<file path="src/rtl/noc_input_vc_buffer.sv">
// Per-VC input buffering for one inter-router link: store flits, route each packet's head flit, and request the switch allocator.
// Latency: a HEAD pushed at edge t is in the FIFO head at t, the VC routes at t+1, and oreq rises at t+2. oack follows each pop by one cycle.
// Backpressure: upstream credits come from oack. A push into a full VC is dropped and sets the sticky oerr.
//
// Ports:
//   clk, reset      clock; synchronous active-low reset
//   idata/ivalid/ivch   incoming flit, its valid and its virtual channel
//   oack[NVC]       one-cycle credit per popped flit (granted or discarded)
//   olck[NVC]       VC holds an unfinished packet
//   oreq[NVC]       switch-allocator request; oport = routed port per VC
//   odata           FIFO head flit per VC (0 while empty)
//   igrant[NVC]     allocator grant, pops the head flit when oreq is set
//   oerr            sticky protocol/overflow error
module noc_input_vc_buffer #(
    parameter int ROUTERID   = 0,
    parameter int PORTID     = 0,
    parameter int NDIM       = 3,
    parameter int DATA_WIDTH = 32,
    parameter int NVC        = 4,
    parameter int VCW        = 2,
    parameter int DEPTH      = 5,
    parameter int TYPE_MSB   = 31,
    parameter int TYPE_LSB   = 30,
    parameter int DST_LSB    = 0,
    parameter int PORTW      = 2
) (
    input  logic                      clk,
    input  logic                      reset,
    input  logic [DATA_WIDTH-1:0]     idata,
    input  logic                      ivalid,
    input  logic [VCW-1:0]            ivch,
    output logic [NVC-1:0]            oack,
    output logic [NVC-1:0]            olck,
    output logic [NVC-1:0]            oreq,
    output logic [NVC*PORTW-1:0]      oport,
    output logic [NVC*DATA_WIDTH-1:0] odata,
    input  logic [NVC-1:0]            igrant,
    output logic                      oerr
);
    localparam int PTRW = (DEPTH > 1) ? $clog2(DEPTH) : 1;
    localparam int CNTW = $clog2(DEPTH + 1);
    localparam logic [PTRW-1:0] PTR_LAST = PTRW'(DEPTH - 1);
    localparam logic [CNTW-1:0] CNT_FULL = CNTW'(DEPTH);
    localparam logic [NDIM-1:0] RID      = NDIM'(ROUTERID);

    localparam logic [1:0] FT_NONE = 2'b00;
    localparam logic [1:0] FT_HEAD = 2'b01;
    localparam logic [1:0] FT_TAIL = 2'b11;

    // PORTID only tags the instance; a bad parameter set elaborates this empty block.
    if (PORTID < 0 || (1 << PORTW) <= NDIM) begin : g_bad_params
    end

    typedef enum logic [1:0] {VC_IDLE, VC_ROUTE, VC_ACTIVE} vc_state_t;

    vc_state_t             state_q  [NVC];
    vc_state_t             state_d  [NVC];
    logic [DATA_WIDTH-1:0] mem_q    [NVC][DEPTH];
    logic [DATA_WIDTH-1:0] mem_d    [NVC][DEPTH];
    logic [PTRW-1:0]       rd_ptr_q [NVC];
    logic [PTRW-1:0]       rd_ptr_d [NVC];
    logic [PTRW-1:0]       wr_ptr_q [NVC];
    logic [PTRW-1:0]       wr_ptr_d [NVC];
    logic [CNTW-1:0]       cnt_q    [NVC];
    logic [CNTW-1:0]       cnt_d    [NVC];
    logic [PORTW-1:0]      port_q   [NVC];
    logic [PORTW-1:0]      port_d   [NVC];
    logic [NVC-1:0]        ack_q, ack_d;
    logic [NVC-1:0]        lck_q, lck_d;
    logic                  err_q, err_d;

    logic [NVC-1:0]            push_v;   // valid flit addressed to this VC
    logic [NVC-1:0]            gpop_v;   // granted pop
    logic [NVC-1:0]            dpop_v;   // discard of a stray non-HEAD flit in IDLE
    logic [NVC-1:0]            pop_v;
    logic [NVC-1:0]            wr_v;     // push actually stored
    logic [NVC-1:0]            drop_v;
    logic [NVC-1:0][1:0]       head_type;
    logic [NVC-1:0][NDIM-1:0]  head_dst;
    logic [1:0]                in_type;

    assign in_type = idata[TYPE_MSB:TYPE_LSB];

    // Dimension-order hypercube routing: correct the lowest differing address bit first.
    function automatic logic [PORTW-1:0] route_port(input logic [NDIM-1:0] dst);
        logic [NDIM-1:0] diff;
        diff       = dst ^ RID;
        route_port = PORTW'(NDIM);
        for (int i = NDIM - 1; i >= 0; i--) begin
            if (diff[i]) route_port = PORTW'(i);
        end
    endfunction

    function automatic logic [PTRW-1:0] ptr_inc(input logic [PTRW-1:0] p);
        return (p == PTR_LAST) ? '0 : p + PTRW'(1);
    endfunction

    for (genvar v = 0; v < NVC; v++) begin : g_vc
        logic [DATA_WIDTH-1:0] head;
        assign head         = mem_q[v][rd_ptr_q[v]];
        assign head_type[v] = head[TYPE_MSB:TYPE_LSB];
        assign head_dst[v]  = head[DST_LSB +: NDIM];

        assign oreq[v]   = (state_q[v] == VC_ACTIVE) && (cnt_q[v] != '0);
        assign push_v[v] = ivalid && (in_type != FT_NONE) && (ivch == VCW'(v));
        assign gpop_v[v] = igrant[v] && oreq[v];
        assign dpop_v[v] = (state_q[v] == VC_IDLE) && (cnt_q[v] != '0) && (head_type[v] != FT_HEAD);
        assign pop_v[v]  = gpop_v[v] || dpop_v[v];
        // A pop in the same cycle frees the slot, so a full VC still accepts the push.
        assign wr_v[v]   = push_v[v] && ((cnt_q[v] != CNT_FULL) || pop_v[v]);
        assign drop_v[v] = push_v[v] && !wr_v[v];

        assign oport[v*PORTW +: PORTW]           = port_q[v];
        assign odata[v*DATA_WIDTH +: DATA_WIDTH] = (cnt_q[v] != '0) ? head : '0;
    end

    assign oack = ack_q;
    assign olck = lck_q;
    assign oerr = err_q;

    always_comb begin
        err_d    = err_q || (|drop_v) || (|dpop_v);
        ack_d    = pop_v;
        lck_d    = lck_q;
        mem_d    = mem_q;
        rd_ptr_d = rd_ptr_q;
        wr_ptr_d = wr_ptr_q;
        cnt_d    = cnt_q;
        state_d  = state_q;
        port_d   = port_q;
        for (int v = 0; v < NVC; v++) begin
            if (wr_v[v]) begin
                mem_d[v][wr_ptr_q[v]] = idata;
                wr_ptr_d[v]           = ptr_inc(wr_ptr_q[v]);
            end
            if (pop_v[v]) rd_ptr_d[v] = ptr_inc(rd_ptr_q[v]);
            if (wr_v[v] && !pop_v[v]) cnt_d[v] = cnt_q[v] + CNTW'(1);
            else if (!wr_v[v] && pop_v[v]) cnt_d[v] = cnt_q[v] - CNTW'(1);

            // Clear before set so a new HEAD in the same cycle as the old TAIL pop keeps the lock.
            if (gpop_v[v] && head_type[v] == FT_TAIL) lck_d[v] = 1'b0;
            if (wr_v[v] && in_type == FT_HEAD)        lck_d[v] = 1'b1;

            case (state_q[v])
                VC_IDLE: begin
                    if (cnt_q[v] != '0 && head_type[v] == FT_HEAD) state_d[v] = VC_ROUTE;
                end
                VC_ROUTE: begin
                    port_d[v]  = route_port(head_dst[v]);
                    state_d[v] = VC_ACTIVE;
                end
                VC_ACTIVE: begin
                    if (gpop_v[v] && head_type[v] == FT_TAIL) state_d[v] = VC_IDLE;
                end
                default: state_d[v] = VC_IDLE;
            endcase
        end
    end

    always_ff @(posedge clk) begin
        if (!reset) begin
            for (int v = 0; v < NVC; v++) begin
                state_q[v]  <= VC_IDLE;
                rd_ptr_q[v] <= '0;
                wr_ptr_q[v] <= '0;
                cnt_q[v]    <= '0;
                port_q[v]   <= '0;
            end
            ack_q <= '0;
            lck_q <= '0;
            err_q <= 1'b0;
        end else begin
            state_q  <= state_d;
            rd_ptr_q <= rd_ptr_d;
            wr_ptr_q <= wr_ptr_d;
            cnt_q    <= cnt_d;
            port_q   <= port_d;
            ack_q    <= ack_d;
            lck_q    <= lck_d;
            err_q    <= err_d;
        end
    end

    // Storage needs no reset: empty VCs never expose their entries.
    always_ff @(posedge clk) begin
        mem_q <= mem_d;
    end

endmodule

</file>
<file path="config.mk">
export PLATFORM = asap7
export DESIGN_NAME = noc_input_vc_buffer
export DESIGN_NICKNAME = d
export VERILOG_FILES = /design/src/rtl/noc_input_vc_buffer.sv
export SDC_FILE = /design/constraint.sdc
export NUM_CORES = 1
export LEC_CHECK = 0
export BUFFER_PORTS_ARGS = -buffer_cell BUFx2_ASAP7_75t_R
export CORE_MARGIN = 2
export CORE_UTILIZATION = 49
export CORNER = WC
export CTS_CLUSTER_DIAMETER = 8
export DETAILED_ROUTE_END_ITERATION = 16
export PLACE_DENSITY = 0.71
export SYNTH_ARGS = -nofsm -noshare
export SYNTH_HDL_FRONTEND = slang
export SYNTH_SLANG_ARGS = --single-unit
</file>
<file path="constraint.sdc">
# times in ps, capacitances in fF
create_clock -name clk -period 500 [get_ports clk]
set_input_delay 50 -clock clk [delete_from_list [all_inputs] [get_ports clk]]
set_output_delay 50 -clock clk [all_outputs]
set_load 5 [all_outputs]
</file>
<file path="asap7_excerpts/config.mk">
# From asap7/config.mk (excerpt)
# The design's config.mk overrides what is set with ?=.
export DONT_USE_CELLS          = *x1p*_ASAP7* *xp*_ASAP7*
export DONT_USE_CELLS          += SDF* ICG*
export IO_PLACER_H             ?= M4
export IO_PLACER_V             ?= M5
export PLACE_DENSITY ?= 0.60
export MIN_ROUTING_LAYER       ?= M2
export MIN_CLK_ROUTING_LAYER   ?= M4
export MAX_ROUTING_LAYER       ?= M7
</file>
<file path="asap7_excerpts/tech.lef">
# From asap7/lef/asap7_tech_1x_201209.lef (excerpt)
LAYER M2
  TYPE ROUTING ;
  DIRECTION HORIZONTAL ;
  WIDTH 0.018 ;
  PITCH 0.045 0.036 ;
END M2
LAYER M3
  TYPE ROUTING ;
  DIRECTION VERTICAL ;
  PITCH 0.036 ;
  WIDTH 0.018 ;
END M3
LAYER M4
  TYPE ROUTING ;
  DIRECTION HORIZONTAL ;
  PITCH 0.048 ;
  WIDTH 0.024 ;
END M4
LAYER M5
  TYPE ROUTING ;
  DIRECTION VERTICAL ;
  PITCH 0.048 ;
  WIDTH 0.024 ;
END M5
LAYER M6
  TYPE ROUTING ;
  DIRECTION HORIZONTAL ;
  PITCH 0.064 ;
  WIDTH 0.032 ;
END M6
LAYER M7
  TYPE ROUTING ;
  DIRECTION VERTICAL ;
  PITCH 0.064 ;
  WIDTH 0.032 ;
  TYPE ROUTING ;
  DIRECTION VERTICAL ;
END M7
# From asap7/lef/asap7sc7p5t_28_R_1x_220121a.lef (excerpt)
SITE asap7sc7p5t
  CLASS CORE ;
  SIZE 0.054 BY 0.270 ;
END asap7sc7p5t
</file>
<file path="asap7_excerpts/setRC.tcl">
# From asap7/setRC.tcl (excerpt)
# Resistance in kohm and capacitance in fF, per um of wire. Final timing uses extracted values instead.
set_layer_rc -layer M2 -resistance 4.62311E-02 -capacitance 1.84542E-01
set_layer_rc -layer M3 -resistance 3.63251E-02 -capacitance 1.53955E-01
set_layer_rc -layer M4 -resistance 2.03083E-02 -capacitance 1.89434E-01
set_layer_rc -layer M5 -resistance 1.93005E-02 -capacitance 1.71593E-01
set_layer_rc -layer M6 -resistance 1.18619E-02 -capacitance 1.76146E-01
set_layer_rc -layer M7 -resistance 1.25311E-02 -capacitance 1.47030E-01
set_wire_rc -signal -resistance 3.23151E-02 -capacitance 1.73323E-01
set_wire_rc -clock -resistance 5.13971E-02 -capacitance 1.44549E-01
</file>
<file path="asap7_excerpts/cells.lib">
/* Excerpt of the cell library that the flow read, with its values unchanged. Cells: for some kinds
   of gate, the type with the most instances after synthesis (run 1). It also covers part of the
   worst setup path after synthesis (run 1). Delay tables are given for some arcs of that path, cut
   to the rows and columns near its slews and loads. All files have the units and conditions of the
   first. Other cells, attributes and tables are omitted. */
/* asap7/lib/NLDM/asap7sc7p5t_INVBUF_RVT_SS_nldm_220122.lib.gz */
library (asap7sc7p5t_INVBUF_RVT_SS_nldm_211120) {
  delay_model : table_lookup;
  capacitive_load_unit (1,ff);
  leakage_power_unit : "1pW";
  time_unit : "1ps";
  voltage_unit : "1V";
  nom_temperature : 100;
  nom_voltage : 0.63;
  operating_conditions (PVT_0P63V_100C) {
    process : 1;
    temperature : 100;
    voltage : 0.63;
  }
  lu_table_template (delay_template_7x7_x1) {
    variable_1 : input_net_transition;
    variable_2 : total_output_net_capacitance;
  }
  cell (BUFx6f_ASAP7_75t_R) {
    area : 0.1458;
    pin (Y) {
      direction : output;
      function : "A";
      timing () {
        related_pin : "A";
        timing_sense : positive_unate;
        timing_type : combinational;
        cell_fall (delay_template_7x7_x1) {
          index_1 ("10, 20, 40");
          index_2 ("11.52, 23.04");
          values ( \
            "34.2268, 44.2316", \
            "37.8381, 47.8333", \
            "44.7122, 54.6717" \
          );
        }
      }
    }
    pin (A) {
      direction : input;
      capacitance : 1.11924;
    }
  }
}
/* asap7/lib/NLDM/asap7sc7p5t_OA_RVT_SS_nldm_211120.lib.gz */
library (asap7sc7p5t_OA_RVT_SS_nldm_211120) {
  lu_table_template (delay_template_7x7_x1) {
    variable_1 : input_net_transition;
    variable_2 : total_output_net_capacitance;
  }
  cell (OA21x2_ASAP7_75t_R) {
    area : 0.10206;
    pin (Y) {
      direction : output;
      function : "(A1 * B) + (A2 * B)";
      timing () {
        related_pin : "A1";
        timing_sense : positive_unate;
        timing_type : combinational;
        cell_fall (delay_template_7x7_x1) {
          index_1 ("20, 40");
          index_2 ("1.44, 2.88");
          values ( \
            "39.8877, 45.1951", \
            "44.634, 49.9064" \
          );
        }
      }
    }
    pin (A1) {
      direction : input;
      capacitance : 0.513005;
    }
    pin (A2) {
      direction : input;
      capacitance : 0.542924;
    }
    pin (B) {
      direction : input;
      capacitance : 0.531608;
    }
  }
}
/* asap7/lib/NLDM/asap7sc7p5t_SEQ_RVT_SS_nldm_220123.lib */
library (asap7sc7p5t_SEQ_RVT_SS_nldm_220123) {
  lu_table_template (delay_template_7x7) {
    variable_1 : input_net_transition;
    variable_2 : total_output_net_capacitance;
  }
  cell (DFFHQNx1_ASAP7_75t_R) {
    area : 0.2916;
    leakage_power () {
      value : 3148.24;
    }
    pin (QN) {
      direction : output;
      function : "IQN";
      timing () {
        related_pin : "CLK";
        timing_sense : non_unate;
        timing_type : rising_edge;
        cell_rise (delay_template_7x7) {
          index_1 ("5, 10");
          index_2 ("1.44, 2.88");
          values ( \
            "76.5347, 89.0468", \
            "78.3365, 90.8545" \
          );
        }
      }
    }
    pin (CLK) {
      direction : input;
      capacitance : 0.446638;
    }
    pin (D) {
      direction : input;
      capacitance : 0.524726;
    }
    ff (IQN,IQNN) {
      clocked_on : "CLK";
      next_state : "!D";
    }
  }
}
/* asap7/lib/NLDM/asap7sc7p5t_SIMPLE_RVT_SS_nldm_211120.lib.gz */
library (asap7sc7p5t_SIMPLE_RVT_SS_nldm_211120) {
  lu_table_template (delay_template_7x7_x1) {
    variable_1 : input_net_transition;
    variable_2 : total_output_net_capacitance;
  }
  cell (NAND2x1_ASAP7_75t_R) {
    area : 0.08748;
    leakage_power () {
      value : 1019.9;
    }
    pin (Y) {
      direction : output;
      function : "(!A) + (!B)";
      timing () {
        related_pin : "B";
        timing_sense : negative_unate;
        timing_type : combinational;
        cell_rise (delay_template_7x7_x1) {
          index_1 ("5, 10, 20");
          index_2 ("0.72, 1.44");
          values ( \
            "12.3744, 17.2705", \
            "13.9611, 18.9133", \
            "17.548, 22.3197" \
          );
        }
      }
    }
    pin (A) {
      direction : input;
      capacitance : 0.924899;
    }
    pin (B) {
      direction : input;
      capacitance : 0.924444;
    }
  }
  cell (NOR2x1_ASAP7_75t_R) {
    area : 0.08748;
    leakage_power () {
      value : 1352.53;
    }
    pin (Y) {
      direction : output;
      function : "(!A * !B)";
    }
    pin (A) {
      direction : input;
      capacitance : 0.940205;
    }
    pin (B) {
      direction : input;
      capacitance : 0.955654;
    }
  }
  cell (OR4x1_ASAP7_75t_R) {
    area : 0.10206;
    pin (Y) {
      direction : output;
      function : "(A) + (B) + (C) + (D)";
      timing () {
        related_pin : "C";
        timing_sense : positive_unate;
        timing_type : combinational;
        cell_fall (delay_template_7x7_x1) {
          index_1 ("10, 20, 40");
          index_2 ("0.72, 1.44");
          values ( \
            "56.8317, 63.1459", \
            "58.7006, 65.0076", \
            "62.1578, 68.4598" \
          );
        }
      }
    }
    pin (A) {
      direction : input;
      capacitance : 0.553988;
    }
    pin (B) {
      direction : input;
      capacitance : 0.50988;
    }
    pin (C) {
      direction : input;
      capacitance : 0.505853;
    }
    pin (D) {
      direction : input;
      capacitance : 0.524946;
    }
  }
}
</file>
# == After elaboration in Yosys (flattened, before gate mapping) ==
# Index checks and enable logic that the tools add are counted.
# word_totals
register_bits,701
out_inout_bits,149
input_bits,41
# op_classes
reduce_logical,95
n_mux,76
n_lt_le_gt_ge,12
eq_ne,44
n_bitwise,8
n_addsub,16
# ops
operator,n
160-bit bitwise mux,4
32-bit two-way mux,16
32-bit binary-select mux with 3-bit select,4
32-bit demux with 3-bit select,4
1-bit logical AND,53
3-bit two-way mux,16
3-bit by 1-bit adder with 3-bit output (second input constant),12
4-bit >= comparator (second input constant),8
2-bit two-way mux,16
3-bit NOT with 4-bit output,8
3-bit equality test (second input constant),8
2-bit by 1-bit != test with 1-bit output (second input constant),12
2-bit case mux with 3 select lines,4
2-bit by 1-bit equality test with 1-bit output (second input constant),10
2-bit equality test (second input constant),10
2-bit nonzero test,9
4-bit by 1-bit < comparator with 1-bit output (second input constant),4
1-bit two-way mux,12
3-bit != test (second input constant),4
3-bit nonzero test,4
3-bit by 1-bit subtractor with 3-bit output (second input constant),4
2-bit zero test,5
1-bit logical OR,10
1-bit zero test,8
other kinds (2),6

# == Depth between registers and ports, before layout ==
# Gate-level depths: netlist (run 1).
# logic_depth
depth_word,14
depth_mapped,11
mapped_depth_nobuf,8

# == Worst setup path before layout (run 1) ==
# OpenSTA, ideal clock, no wires.
# synth_path
path_type,register -> register
from,register rd_ptr_q[7] (netlist name)
to,register mem_q[388] (netlist name)
setup_time_ps,28.3
path_slack_ps,-65.0
t_arrival_ps,536.6
path_stages_with_launch,12
cell_sequence,DFFHQNx1 BUFx6f NAND2x1 OR3x1 OA221x2 OA211x2 OA21x2 OR4x1 BUFx6f BUFx12f NAND2x1 OA21x2
# synth_via
elab_chain_len,9
# synth_lines
element,line_no,text
"start, declared",60,logic [PTRW-1:0] rd_ptr_q [NVC];
"start signal, assigned",174,rd_ptr_q <= rd_ptr_d;
3-bit NOT with 4-bit output (not written as such),100,assign head = mem_q[v][rd_ptr_q[v]];
32-bit binary-select mux with 3-bit select,100,
32-bit two-way mux (not written as such) (2 in series),100,
2-bit by 1-bit != test with 1-bit output,107,assign dpop_v[v] = (state_q[v] == VC_IDLE) && (cnt_q[v] != '0) && (head_type[v] != FT_HEAD);
1-bit logical AND,107,
1-bit logical OR,108,assign pop_v[v] = gpop_v[v] || dpop_v[v];
1-bit logical OR,110,assign wr_v[v] = push_v[v] && ((cnt_q[v] != CNT_FULL) || pop_v[v]);
1-bit logical AND,110,
"end signal, assigned",186,mem_q <= mem_d;
"end, declared",58,logic [DATA_WIDTH-1:0] mem_q [NVC][DEPTH];
# Every way passes these cells. The select of a mux whose other input is x is not followed.
# A chain may end at the register's enable or synchronous reset.

# == Worst setup path after layout (run 1) ==
# layout_path
from,register rd_ptr_q[1] (netlist name)
to,output odata[107]
# layout_via
elab_chain_len,5
# layout_lines
element,line_no,text
3-bit NOT with 4-bit output (not written as such),100,
32-bit binary-select mux with 3-bit select,100,
32-bit two-way mux (not written as such) (2 in series),100,
32-bit two-way mux,114,assign odata[v*DATA_WIDTH +: DATA_WIDTH] = (cnt_q[v] != '0) ? head : '0;
"end, declared",36,"output logic [NVC*DATA_WIDTH-1:0] odata,"
# Every way passes these cells. The select of a mux whose other input is x is not followed.

# == The excerpt's cells in the synthesized netlist (run 1) ==
# synth_cells_by_type
lib_cell,n,total_area_um2
DFFHQNx1,701,204.412
NOR2x1,522,45.665
NAND2x1,514,44.965
OA21x2,486,49.601
BUFx6f,38,5.540
OR4x1,8,0.816
other types (36),1629,137.854
all cells,3898,488.853

# == Cell delays on the worst setup path before layout (run 1) ==
# OpenSTA, ideal clock, no wires.
# synth_path_start
path_type,register -> register
launch_clock_arrival_ps,0.0
# synth_path_arcs
lib_cell,pins,edges,input_transition_ps,fanout,load_fF,cell_delay_ps,t_out_ps
DFFHQNx1,CLK -> QN,rise -> rise,0.0,4,2.68,85.5,85.5
BUFx6f,A -> Y,rise -> rise,56.1,10,7.00,41.7,127.2
NAND2x1,B -> Y,rise -> fall,24.0,2,1.00,16.0,143.1
OR3x1,C -> Y,fall -> fall,18.9,1,0.84,47.0,190.1
OA221x2,C -> Y,fall -> fall,20.2,5,3.31,49.6,239.7
OA211x2,B -> Y,fall -> fall,30.9,5,2.92,67.8,307.5
OA21x2,A1 -> Y,fall -> fall,32.1,3,2.00,44.8,352.3
OR4x1,C -> Y,fall -> fall,20.9,1,1.12,62.3,414.6
BUFx6f,A -> Y,fall -> fall,26.6,10,11.99,40.5,455.2
BUFx12f,A -> Y,fall -> fall,27.3,10,9.24,33.7,488.9
NAND2x1,B -> Y,fall -> rise,16.1,1,0.53,14.9,503.8
OA21x2,B -> Y,rise -> rise,25.4,1,0.52,32.9,536.6
# synth_path_end
t_arrival_ps,536.6
required_ps,471.7
path_slack_ps,-65.0

==> summary.md, run 1 <==
| Metric | Value |
|---|---|
| Final setup margin | -113 ps |
| Synth area leader | DFFHQNx1 |
| Internal Power | 0.00382 W |
| Top cells by count, synth | DFFHQNx1 (701), NOR2x1 (522), NAND2x1 (514) |
| Reg-to-Reg End | mem_q[399] |
| Final worst-path cycle share | 123% |
| Row count | 116 |
| Critical Path RT | 450 ps |
| Grt ovf | 0 |
| Leak | between 8000 and 9000 nW |
| Placed Area | 533 sq um |
| FF/Latch Area | 205 sq um |
| Vias | 33.6k |
| Worst-Margin Slew | roughly 240 ps |
| Fill cells | between 4k and 5k |
| Largest family of logic cells by synthesized area | compound AO/OA/AOI/OAI gates |
| CP startpoint kind | register |
| Total CTS buffers | 50 |
| Peak supply drop | 5.47 mV |
| Final setup violation count | 810 |
| Cell area after layout | 596 sq um |
| Setup tns final | -63891 ps |
| Synth Instances | 3898 |
| CTS tree | built |
| Seq cells post-synth | 701 |
| Comb power frac | between 40% and 50% |
| Final Util | 60.4% |
| Fraction of layout cells with a size suffix above 1 | 46.7% |
| DRT antenna net count | 0 |
| Power per cell area | 9640 nW/um^2 |
| Fmax | ~1600 MHz |
| Sequential share of power | 32.3% |
| CP Capture Type | output port |
| Sequential area share after synthesis | 41.8% |
| Clock Power Share | 21.7% |
| DRT iter0 DRCs | 655 |
| I/O pin total | 190 |
| Syn_area_per_cell | 0.125 sq um |
| Die Y | roughly 36 um |
| WP data arrival | 563 ps |
| Number of global-route vias before repair | 29.8k |
| Dominant synthesized flop cell | DFFHQNx1 |
| Post-synth cell types | 42 |
| R2R depth | 11 |
| Max_slew headroom | 25.1% |
| Post-DP HPWL | 7.15 mm |
| Min-delay src | idata[21] |
| Cell Area, Synth | between 400 and 500 sq um |
| Outcome | finished, violations left |
| Hold Vio Cnt, Final | 0 |
| Clk_skew | 15.1 ps |
| Unrepaired setup endpoints after global routing | yes |
| Ys async rst share | 0% |
| DR pass1 iterations | 4 |
| Area contributors post-synth | DFFHQNx1 (42%), OA21x2 (10%), NOR2x1 (9.3%), NAND2x1 (9.2%), AO21x1 (7.8%) |
| Reg clk slew, reported paths | 24 ps |
| Post-synthesis xor/xnor area fraction | less than 1% |
| Worst hold path endpoint | mem_q[341] |
| Root buffer cell | BUFx8 |
| P_sw | between 0.0015 and 0.002 W |
| Compound-cell area share of the yosys netlist | 26.2% |
| Hold Path Cell Cnt | 3 |
| Clock sinks | about 700 |
| Violations in the final reports | negative setup slack |
| Die area | 1270 sq um |
| Top-count cell post-synth | DFFHQNx1 |
| Routability congestion estimate from global placement | 0.565 |
| Max FO, Critical Path | 6 |
| DR DRC count | 0 |
| Vias/cell | 7.34 |
| Later-pin clock latency in the skew report | 147 ps |
| Max Cap Viol | 0 |
| PortBufs | about 190 |
| Final nets | 4281 |
| Simple-gate portion of the synthesized area | 22.5% |
| Post-DR wirelength/cell | 2.32 um |
| Crit path from | rd_ptr_q[1] |
| All-Layer GR Usage | between 9 and 10% |
| DIE WIDTH | 35.6 um |
| Min-delay worst type | input pin to register |
| Reg2reg setup slack | -109 ps |
| Top-area cell type share of the netlist area | about two fifths |
| Max clock buf depth | 3 |
| Fin. max-slew vios | 0 |
| Initial core utilization | 49.6% |
| Ant. Diodes | 0 |
| Yosys warns | 1 |
| Critical path type | register to output port |
| First-pass GRT wire length | 16.0 mm |
| Post-synthesis adder-cell area fraction | 0% |
| Syn nets | just under 4k |
| Largest net degree at the start of global routing | 53 |
| Routed WL | 10.6 mm |
| Multi-input logic area | roughly 260 sq um |
| Reg2reg start | rd_ptr_q[7] |
| Area Growth Syn to Fin | 21.8% |
| Switching portion of total power | 33.2% |
| Tmin final | 613 ps |
| Core area | between 900 and 1000 sq um |
| H-tree depth | 2 |
-- routing by layer --
| layer | vias to the layer above | routed length, um | track usage (%) |
|---|---|---|---|
| M2 | 18500 | 4220 | 22.7 |
| M1 | 13400 | - | - |
| M5 | 0 | 277 | 1.75 |
| M4 | 218 | 855 | 2.02 |
| M6 | 0 | 0 | 0 |
| M7 | - | 0 | 0 |
| M3 | 1410 | 5250 | 20.2 |
-- worst max path at each step --
stage	slack, ps	cells after the start	endpoint
final	-113	7	odata[107]
after global routing	-132	8	odata[117]
after CTS	-115	7	odata[97]
after detailed placement	-69	11	mem_q[402]
after global placement	-63	10	mem_q[402]
after floorplan	-57	11	mem_q[388]
-- cells by family (layout without fill, tap and decap cells) --
logic type / Yosys count / in the layout
AOI/OAI and AO/OA: 1260 / 1260
xor gates and xnor gates: 11 / 11
buffers and inverters: 681 / 1065
DFF: 701 / 701
and+or+nand+nor: 1245 / 1245
-- critical path, stage by stage, from the launching register on --
cell and delay, ps:
DFFHQNx3 122, BUFx6f 46, BUFx16f 36, BUFx12f 34
OA211x2 49, OA21x2 40, OA21x2 44, BUFx6f 33
-- cell usage in the layout, fill, tap and decap left out, types with 47 or more instances in the layout --
cell      instances
INVx1           326
NAND2x1         370
AND2x2           87
NOR2x2          215
OA21x2          486
BUFx16f          53
AO21x1          435
DFFHQNx1        689
NAND2x2         144
OA211x2         270
BUFx3            64
BUFx2           263
AND3x1           47
BUFx12f          72
BUFx6f          204
NOR2x1          308
-- power by group through the flow --
stage | logic, W | clock network [W] | registers (W)
after floorplan | 0.00180 | 0 | 0.00188
after global placement | 0.00220 | 0 | 0.00189
after detailed placement | 0.00221 | 0 | 0.00189
after CTS | 0.00261 | 0.00126 | 0.00185
after global routing | 0.00275 | 0.00130 | 0.00186
final | 0.00264 | 0.00125 | 0.00185
-- layout make-up --
class	count	area share, %
sequential	701	34.4
tap	291	1.42
clock inverter	25	1.14
multi-input combinational	2516	44.0
clock buffer	69	3.34
timing repair buffer	640	13.3
inverter	331	2.46
-- registers in the layout, indices dropped and copies added (netlist names) --
| name | count |
|---|---|
| oack | 4 |
| oerr | 1 |
| rd_ptr_q | 12 |
| mem_q | 640 |
| cnt_q | 12 |
| olck | 4 |
| state_q | 8 |
| wr_ptr_q | 12 |
| oport | 8 |
-- what timing repair did --
item,CTS,global route
hold endpoints to repair,589,1
resized for setup,591,92
setup endpoints to repair,810,816
cloned,53,8
hold buffers,32,1
pin swaps,88,80
setup buffers,28,12
-- through the flow --
stage	cells	setup slack, ps	total power (W)	hold slack (ps)
floorplan	3898	-57.3	0.00368	73.5
global placement	4347	-62.7	0.00410	76.5
detailed placement	4347	-68.6	0.00411	76.3
CTS	4554	-115	0.00572	0.0554
global route	4573	-132	0.00591	2.18
finish	4573	-113	0.00574	10.5
Power figures use the tool's default switching activity.
==> inputs of run 2 (changes only) <==
==> constraint.sdc (replaced) <==
# times in ps, capacitances in fF
create_clock -name clk -period 500 [get_ports clk]
set_input_delay 0 -clock clk [delete_from_list [all_inputs] [get_ports clk]]
set_output_delay 0 -clock clk [all_outputs]
set_load 5 [all_outputs]
==> summary.md, run 2 (same netlist as run 1, synthesis figures left out) <==
| Metric | Value |
|---|---|
| Violations in the final reports | negative setup slack |
| Later-pin clock latency in the skew report | 146 ps (about the same) |
| Fill cells | 4806 (-1.1%) |
| I/O pin total | 190 (unchanged) |
| Final setup violation count | 811 (+0.12%) |
| Critical path type | register to register |
| Commonest non-fill, non-tap cell in the layout | DFFHQNx1 |
| Vias/cell | 7.39 (+0.76%) |
| CP startpoint kind | register |
| Critical Path RT | 632 ps (+182 ps) |
| DRT antenna net count | 0 (unchanged) |
| Final worst-path cycle share | 119% (-3.5 points) |
| H-tree depth | 2 (unchanged) |
| Total CTS buffers | 48 (-4.0%) |
| Reg clk slew, reported paths | 22 ps (about the same) |
| Number of global-route vias before repair | 30.5k (+2.6%) |
| Fmax | 1680 MHz (+2.9%) |
| Largest net degree at the start of global routing | 75 (+42%) |
| DR DRC count | 0 (unchanged) |
| Tmin final | 596 ps (-17.4 ps) |
| Clk_skew | 15.2 ps (+0.0791 ps) |
| CP Capture Type | register |
| Reg2reg setup slack | -96 ps (+13 ps) |
| Dpl cells | 4331 (-0.37%) |
| Worst-Margin Slew | 209 ps (-30.7 ps) |
| Vias | 34.5k (+2.7%) |
| Most frequent cells in the layout | DFFHQNx1 (689), OA21x2 (486), AO21x1 (435) |
| Peak supply drop | 3.81 mV (-30%) |
| Max clock buf depth | 3 (unchanged) |
| Max_slew headroom | 34.7% (+9.6 points) |
| Final Power | 0.00562 W (-2.1%) |
| WP data arrival | 728 ps (+165 ps) |
| DIE WIDTH | 35.6 um (unchanged) |
| Ant. Diodes | 0 (unchanged) |
| Hold Vio Cnt, Final | 0 (unchanged) |
| Root buffer cell | BUFx8 |
| Post-DR wirelength/cell | 2.40 um (+3.5%) |
| Cell area after layout | 599 sq um (+0.58%) |
| Leak | 8850 nW (+0.50%) |
| Die area | 1270 sq um (unchanged) |
| Initial core utilization | 49.6% (unchanged) |
| Fraction of layout cells with a size suffix above 1 | 48.4% (+1.6 points) |
| Unrepaired setup endpoints after global routing | yes |
| Post-Layout Cell Count | 4662 (+1.9%) |
| DR pass1 iterations | 4 (unchanged) |
| First-pass GRT wire length | 16.6 mm (+3.4%) |
| Area Growth Syn to Fin | 22.5% |
| Final Util | 60.8% (+0.35 points) |
| CTS tree | built |
| Core area | 986 sq um (unchanged) |
| Setup WS pre-CTS | -76.0 ps (-7.40 ps) |
| Outcome | finished, violations left |
| Fin. max-slew vios | 0 (unchanged) |
| Min-delay worst type | input pin to register |
| Max reg flops | 640 (unchanged) |
| Row count | 116 (unchanged) |
| Final setup margin | -95.6 ps (+17.4 ps) |
| Placed Area | 531 sq um (-0.39%) |
| PortBufs | 189 (unchanged) |
| Final nets | 4375 (+2.2%) |
| All-Layer GR Usage | 10.0% (+0.38 points) |
| Max Cap Viol | 0 (unchanged) |
| Routability congestion estimate from global placement | 0.564 (-0.21%) |
| Top reg by flops | mem_q |
| DRT iter0 DRCs | 682 (+4.1%) |
| Clock sinks | 701 (unchanged) |
| Power per cell area | 9380 nW/um^2 (-2.7%) |
| M4 WL | 929 um (+8.7%) |
| Routed WL | 11.2 mm (+5.5%) |
| Post-DP HPWL | 7.11 mm (-0.65%) |
| Grt ovf | 0 (unchanged) |
| Max FO, Critical Path | 20 (+14) |
| Die Y | 35.6 um (unchanged) |
| Detail Route M3 WL | 5.70 mm (+8.6%) |
| WL M2 | 4.28 mm (+1.4%) |
==> run 2: changes by cell type in the layout (fill, tap and decap cells not counted), sizes merged <==
| cell | previous run | this run |
|---|---|---|
| INV | 338 | 342 |
| CKINVDC | 18 | 11 |
| OA211 | 270 | 271 |
| AO21 | 440 | 441 |
| BUF | 709 | 799 |
==> run 2: where the power goes <==
group	internal [W]	switching, W
Clock	0.000619	0.000525
Combinational	0.00144	0.00117
Sequential	0.00166	0.000198
==> run 2: area by class of cell <==
class	instances	area (sq um)	area share, %
clock buffer	65	17.9	2.99
clock inverter	22	5.04	0.842
inverter	331	14.7	2.45
multi-input combinational	2518	263	44.0
sequential	701	205	34.2
tap	291	8.49	1.42
timing repair buffer	734	85.0	14.2
==> run 2: path summary, 6_finish.rpt <==
| check | start | end | cells past startpoint |
|---|---|---|---|
| max | rd_ptr_q[7] | mem_q[405] | 9 |
| min | idata[1] | mem_q[353] | 6 |
| max reg2reg | rd_ptr_q[7] | mem_q[405] | 9 |
| min reg2reg | mem_q[322] | mem_q[322] | 1 |
==> run 2: repair_timing <==
action                     in CTS  in global routing
resized for setup             563                 91
setup buffers                  57                 16
hold endpoints to repair      690                  0
cloned                         55                 13
setup endpoints to repair     806                815
hold buffers                  109                  0
pin swaps                      89                 52
==> run 2: worst max-delay path: stages, from the launching register on <==
cell	delay (ps)
DFFHQNx3	129
AND2x4	43
AO21x1	35
OA221x2	56
OA211x2	63
OA21x2	41
OR4x2	86
BUFx6f	54
BUFx2	38
OA21x2	35
==> run 2: per-stage QoR <==
stage               TNS, ps  hold WS [ps]
floorplan            -18823          36.4
global placement     -37334          75.5
detailed placement   -39495          76.4
CTS                  -52787          2.56
global route         -65274          4.62
finish               -53741          9.67
==> run 2: routing by layer <==
metal	share of wire, %	GRT usage, %
M7	0	0
M6	0	0
M5	2.4	1.79
M4	8.3	1.93
M3	51	21.5
M2	38	23.3
==> inputs of run 3 (changes only) <==
==> constraint.sdc (replaced) <==
# times in ps, capacitances in fF
create_clock -name clk -period 500 [get_ports clk]
set_input_delay 100 -clock clk [delete_from_list [all_inputs] [get_ports clk]]
set_output_delay 100 -clock clk [all_outputs]
set_load 5 [all_outputs]
==> summary.md, run 3 (same netlist as run 1, synthesis figures left out) <==
| Metric | Value |
|---|---|
| Number of global-route vias before repair | 29.5k (-3.4%) |
| First-pass GRT wire length | 15.5 mm (-6.6%) |
| CP Buf/Inv Count | 4 (+2) |
| H-tree depth | 2 (unchanged) |
| Critical Path RT | 400 ps (-232 ps) |
| Critical path type | register to output port |
| DR DRC count | 0 (unchanged) |
| Clk_skew | 16.6 ps (+1.36 ps) |
| Routability congestion estimate from global placement | 0.569 (+0.94%) |
| Initial core utilization | 49.6% (unchanged) |
| Final setup margin | -161 ps (-65.1 ps) |
| Commonest non-fill, non-tap cell in the layout | DFFHQNx1 |
| DRT antenna net count | 0 (unchanged) |
| Post-DR wirelength/cell | 2.27 um (-5.6%) |
| Die Y | 35.6 um (unchanged) |
| Final worst-path cycle share | 132% (+13 points) |
| Fraction of layout cells with a size suffix above 1 | 41.3% (-7.1 points) |
| Post-DP HPWL | 7.07 mm (-0.48%) |
| CTS tree | built |
| Vias/cell | 7.30 (-1.2%) |
| Most frequent cells in the layout | DFFHQNx1 (692), OA21x2 (486), NOR2x1 (460) |
| WP data arrival | 561 ps (-167 ps) |
| All-Layer GR Usage | 9.26% (-0.77 points) |
| Slowest stage cell, crit path | DFFHQNx3 |
| Hold Buf Count CTS | 0 (-100%) |
| Reg clk slew, reported paths | 23 ps (about the same) |
| Multi-input logic area | 251 sq um (-4.8%) |
| Hold Vio Cnt, Final | 0 (unchanged) |
| Fin. max-slew vios | 0 (unchanged) |
| Cell area after layout | 571 sq um (-4.8%) |
| Placed Area | 521 sq um (-1.8%) |
| Total CTS buffers | 50 (+4.2%) |
| Max Cap Viol | 0 (unchanged) |
| Ant. Diodes | 0 (unchanged) |
| Max FO, Critical Path | 7 (-65%) |
| Vias | 32.9k (-4.6%) |
| DRT iter0 DRCs | 803 (+18%) |
| Fmax | 1510 MHz (-9.8%) |
| DIE WIDTH | 35.6 um (unchanged) |
| Max clock buf depth | 3 (unchanged) |
| Outcome | finished, violations left |
| Setup WS pre-CTS | -80.7 ps (-4.74 ps) |
| Worst-Margin Slew | 230 ps (+20.9 ps) |
| Cells along the critical path | BUFx12f -> BUFx16f -> BUFx12f -> OA211x2 -> OA21x2 -> OA21x2 -> BUFx6f |
| Unrepaired setup endpoints after global routing | yes |
| Largest net degree at the start of global routing | 73 (-2.7%) |
| Peak supply drop | 4.70 mV (+23%) |
| Power per cell area | 9740 nW/um^2 (+3.9%) |
| Max reg flops | 640 (unchanged) |
| FF/Latch Area | 205 sq um (about the same) |
| DR pass1 iterations | 4 (unchanged) |
| Slowest stage delay, CP | 127 ps (-2 ps) |
| Routed WL | 10.2 mm (-8.8%) |
| I/O pin total | 190 (unchanged) |
| Later-pin clock latency in the skew report | 150 ps (+4 ps) |
| Violations in the final reports | negative setup slack |
| CP Capture Type | output port |
| Clock sinks | 701 (unchanged) |
| Area Growth Syn to Fin | 16.7% |
| Core area | 986 sq um (unchanged) |
| Root buffer cell | BUFx8 |
| Grt ovf | 0 (unchanged) |
| Top reg by flops | mem_q |
| Leak | 8200 nW (-7.3%) |
| Die area | 1270 sq um (unchanged) |
| Largest delay share family, worst path | buffers and inverters |
| Final setup violation count | 812 (+0.12%) |
| Tmin final | 661 ps (+65.1 ps) |
| Row count | 116 (unchanged) |
| PortBufs | 189 (unchanged) |
| Min-delay worst type | input pin to register |
| Final nets | 4213 (-3.7%) |
| Max_slew headroom | 28.1% (-6.5 points) |
| CP startpoint kind | register |
| Fill cells | 4819 (+0.27%) |
run 3: metal layers:
layer	vias up	track usage, %	wire length, um
M7	-	0	0
M6	0	0	0
M5	0	1.60	253
M4	214	2.01	804
M3	1329	19.3	5030
M2	18000	22.0	4120
M1	13300	-	-
run 3: layout make-up:
| cell class | instances | area share (%) |
|---|---|---|
| clock buffers | 66 | 3.24 |
| clock inverters | 28 | 1.23 |
| inverters | 331 | 2.56 |
| multi-input cells | 2516 | 43.9 |
| flip-flops and latches | 701 | 35.9 |
| well taps | 291 | 1.49 |
| repair buffers | 572 | 11.7 |
run 3: path summary, 6_finish.rpt:
path	from	depth (start not counted)	slack (ps)	endpoint
hold / removal	idata[9]	2	29	mem_q[169]
setup / recovery	rd_ptr_q[4]	7	-161	odata[76]
setup reg to reg	rd_ptr_q[7]	12	-123	mem_q[338]
hold reg to reg	mem_q[480]	1	77	mem_q[480]
run 3: per-stage QoR:
step / utilization [%] / TNS, ps / hold slack [ps] / power (W) / instances
global route: 57.9 / -92139 / 18.1 / 0.00573 / 4505
floorplan: - / -22266 / 73.5 / 0.00363 / 3898
global placement: 52.9 / -34356 / 77.0 / 0.00407 / 4352
CTS: 57.0 / -69117 / 21.3 / 0.00546 / 4483
finish: 57.9 / -77970 / 29.1 / 0.00556 / 4505
detailed placement: 52.9 / -35839 / 76.5 / 0.00408 / 4352
run 3: report_power, final:
group | internal, W | switching, W
Clock | 0.000652 | 0.000552
Sequential | 0.00166 | 0.000171
Combinational | 0.00138 | 0.00114
Total | 0.00369 | 0.00186
run 3: worst reg2reg max path, stage by stage, from the launching register on:
cell and delay (ps):
DFFHQNx3 119, BUFx6f 39, BUFx6f 26, BUFx2 29
BUFx6f 26, AND3x1 24, OA21x2 38, OA211x2 56
NOR2x1 42, OA211x2 72, BUFx6f 58, NOR2x1 41
AO21x1 35
run 3: repair_timing:
item / 4_1_cts / 5_1_grt
endpoints found under the hold margin: 0 / 0
setup buffers: 19 / 17
pin swaps: 55 / 53
setup endpoints to repair: 814 / 816
cloned: 18 / 7
gates resized for setup: 351 / 212
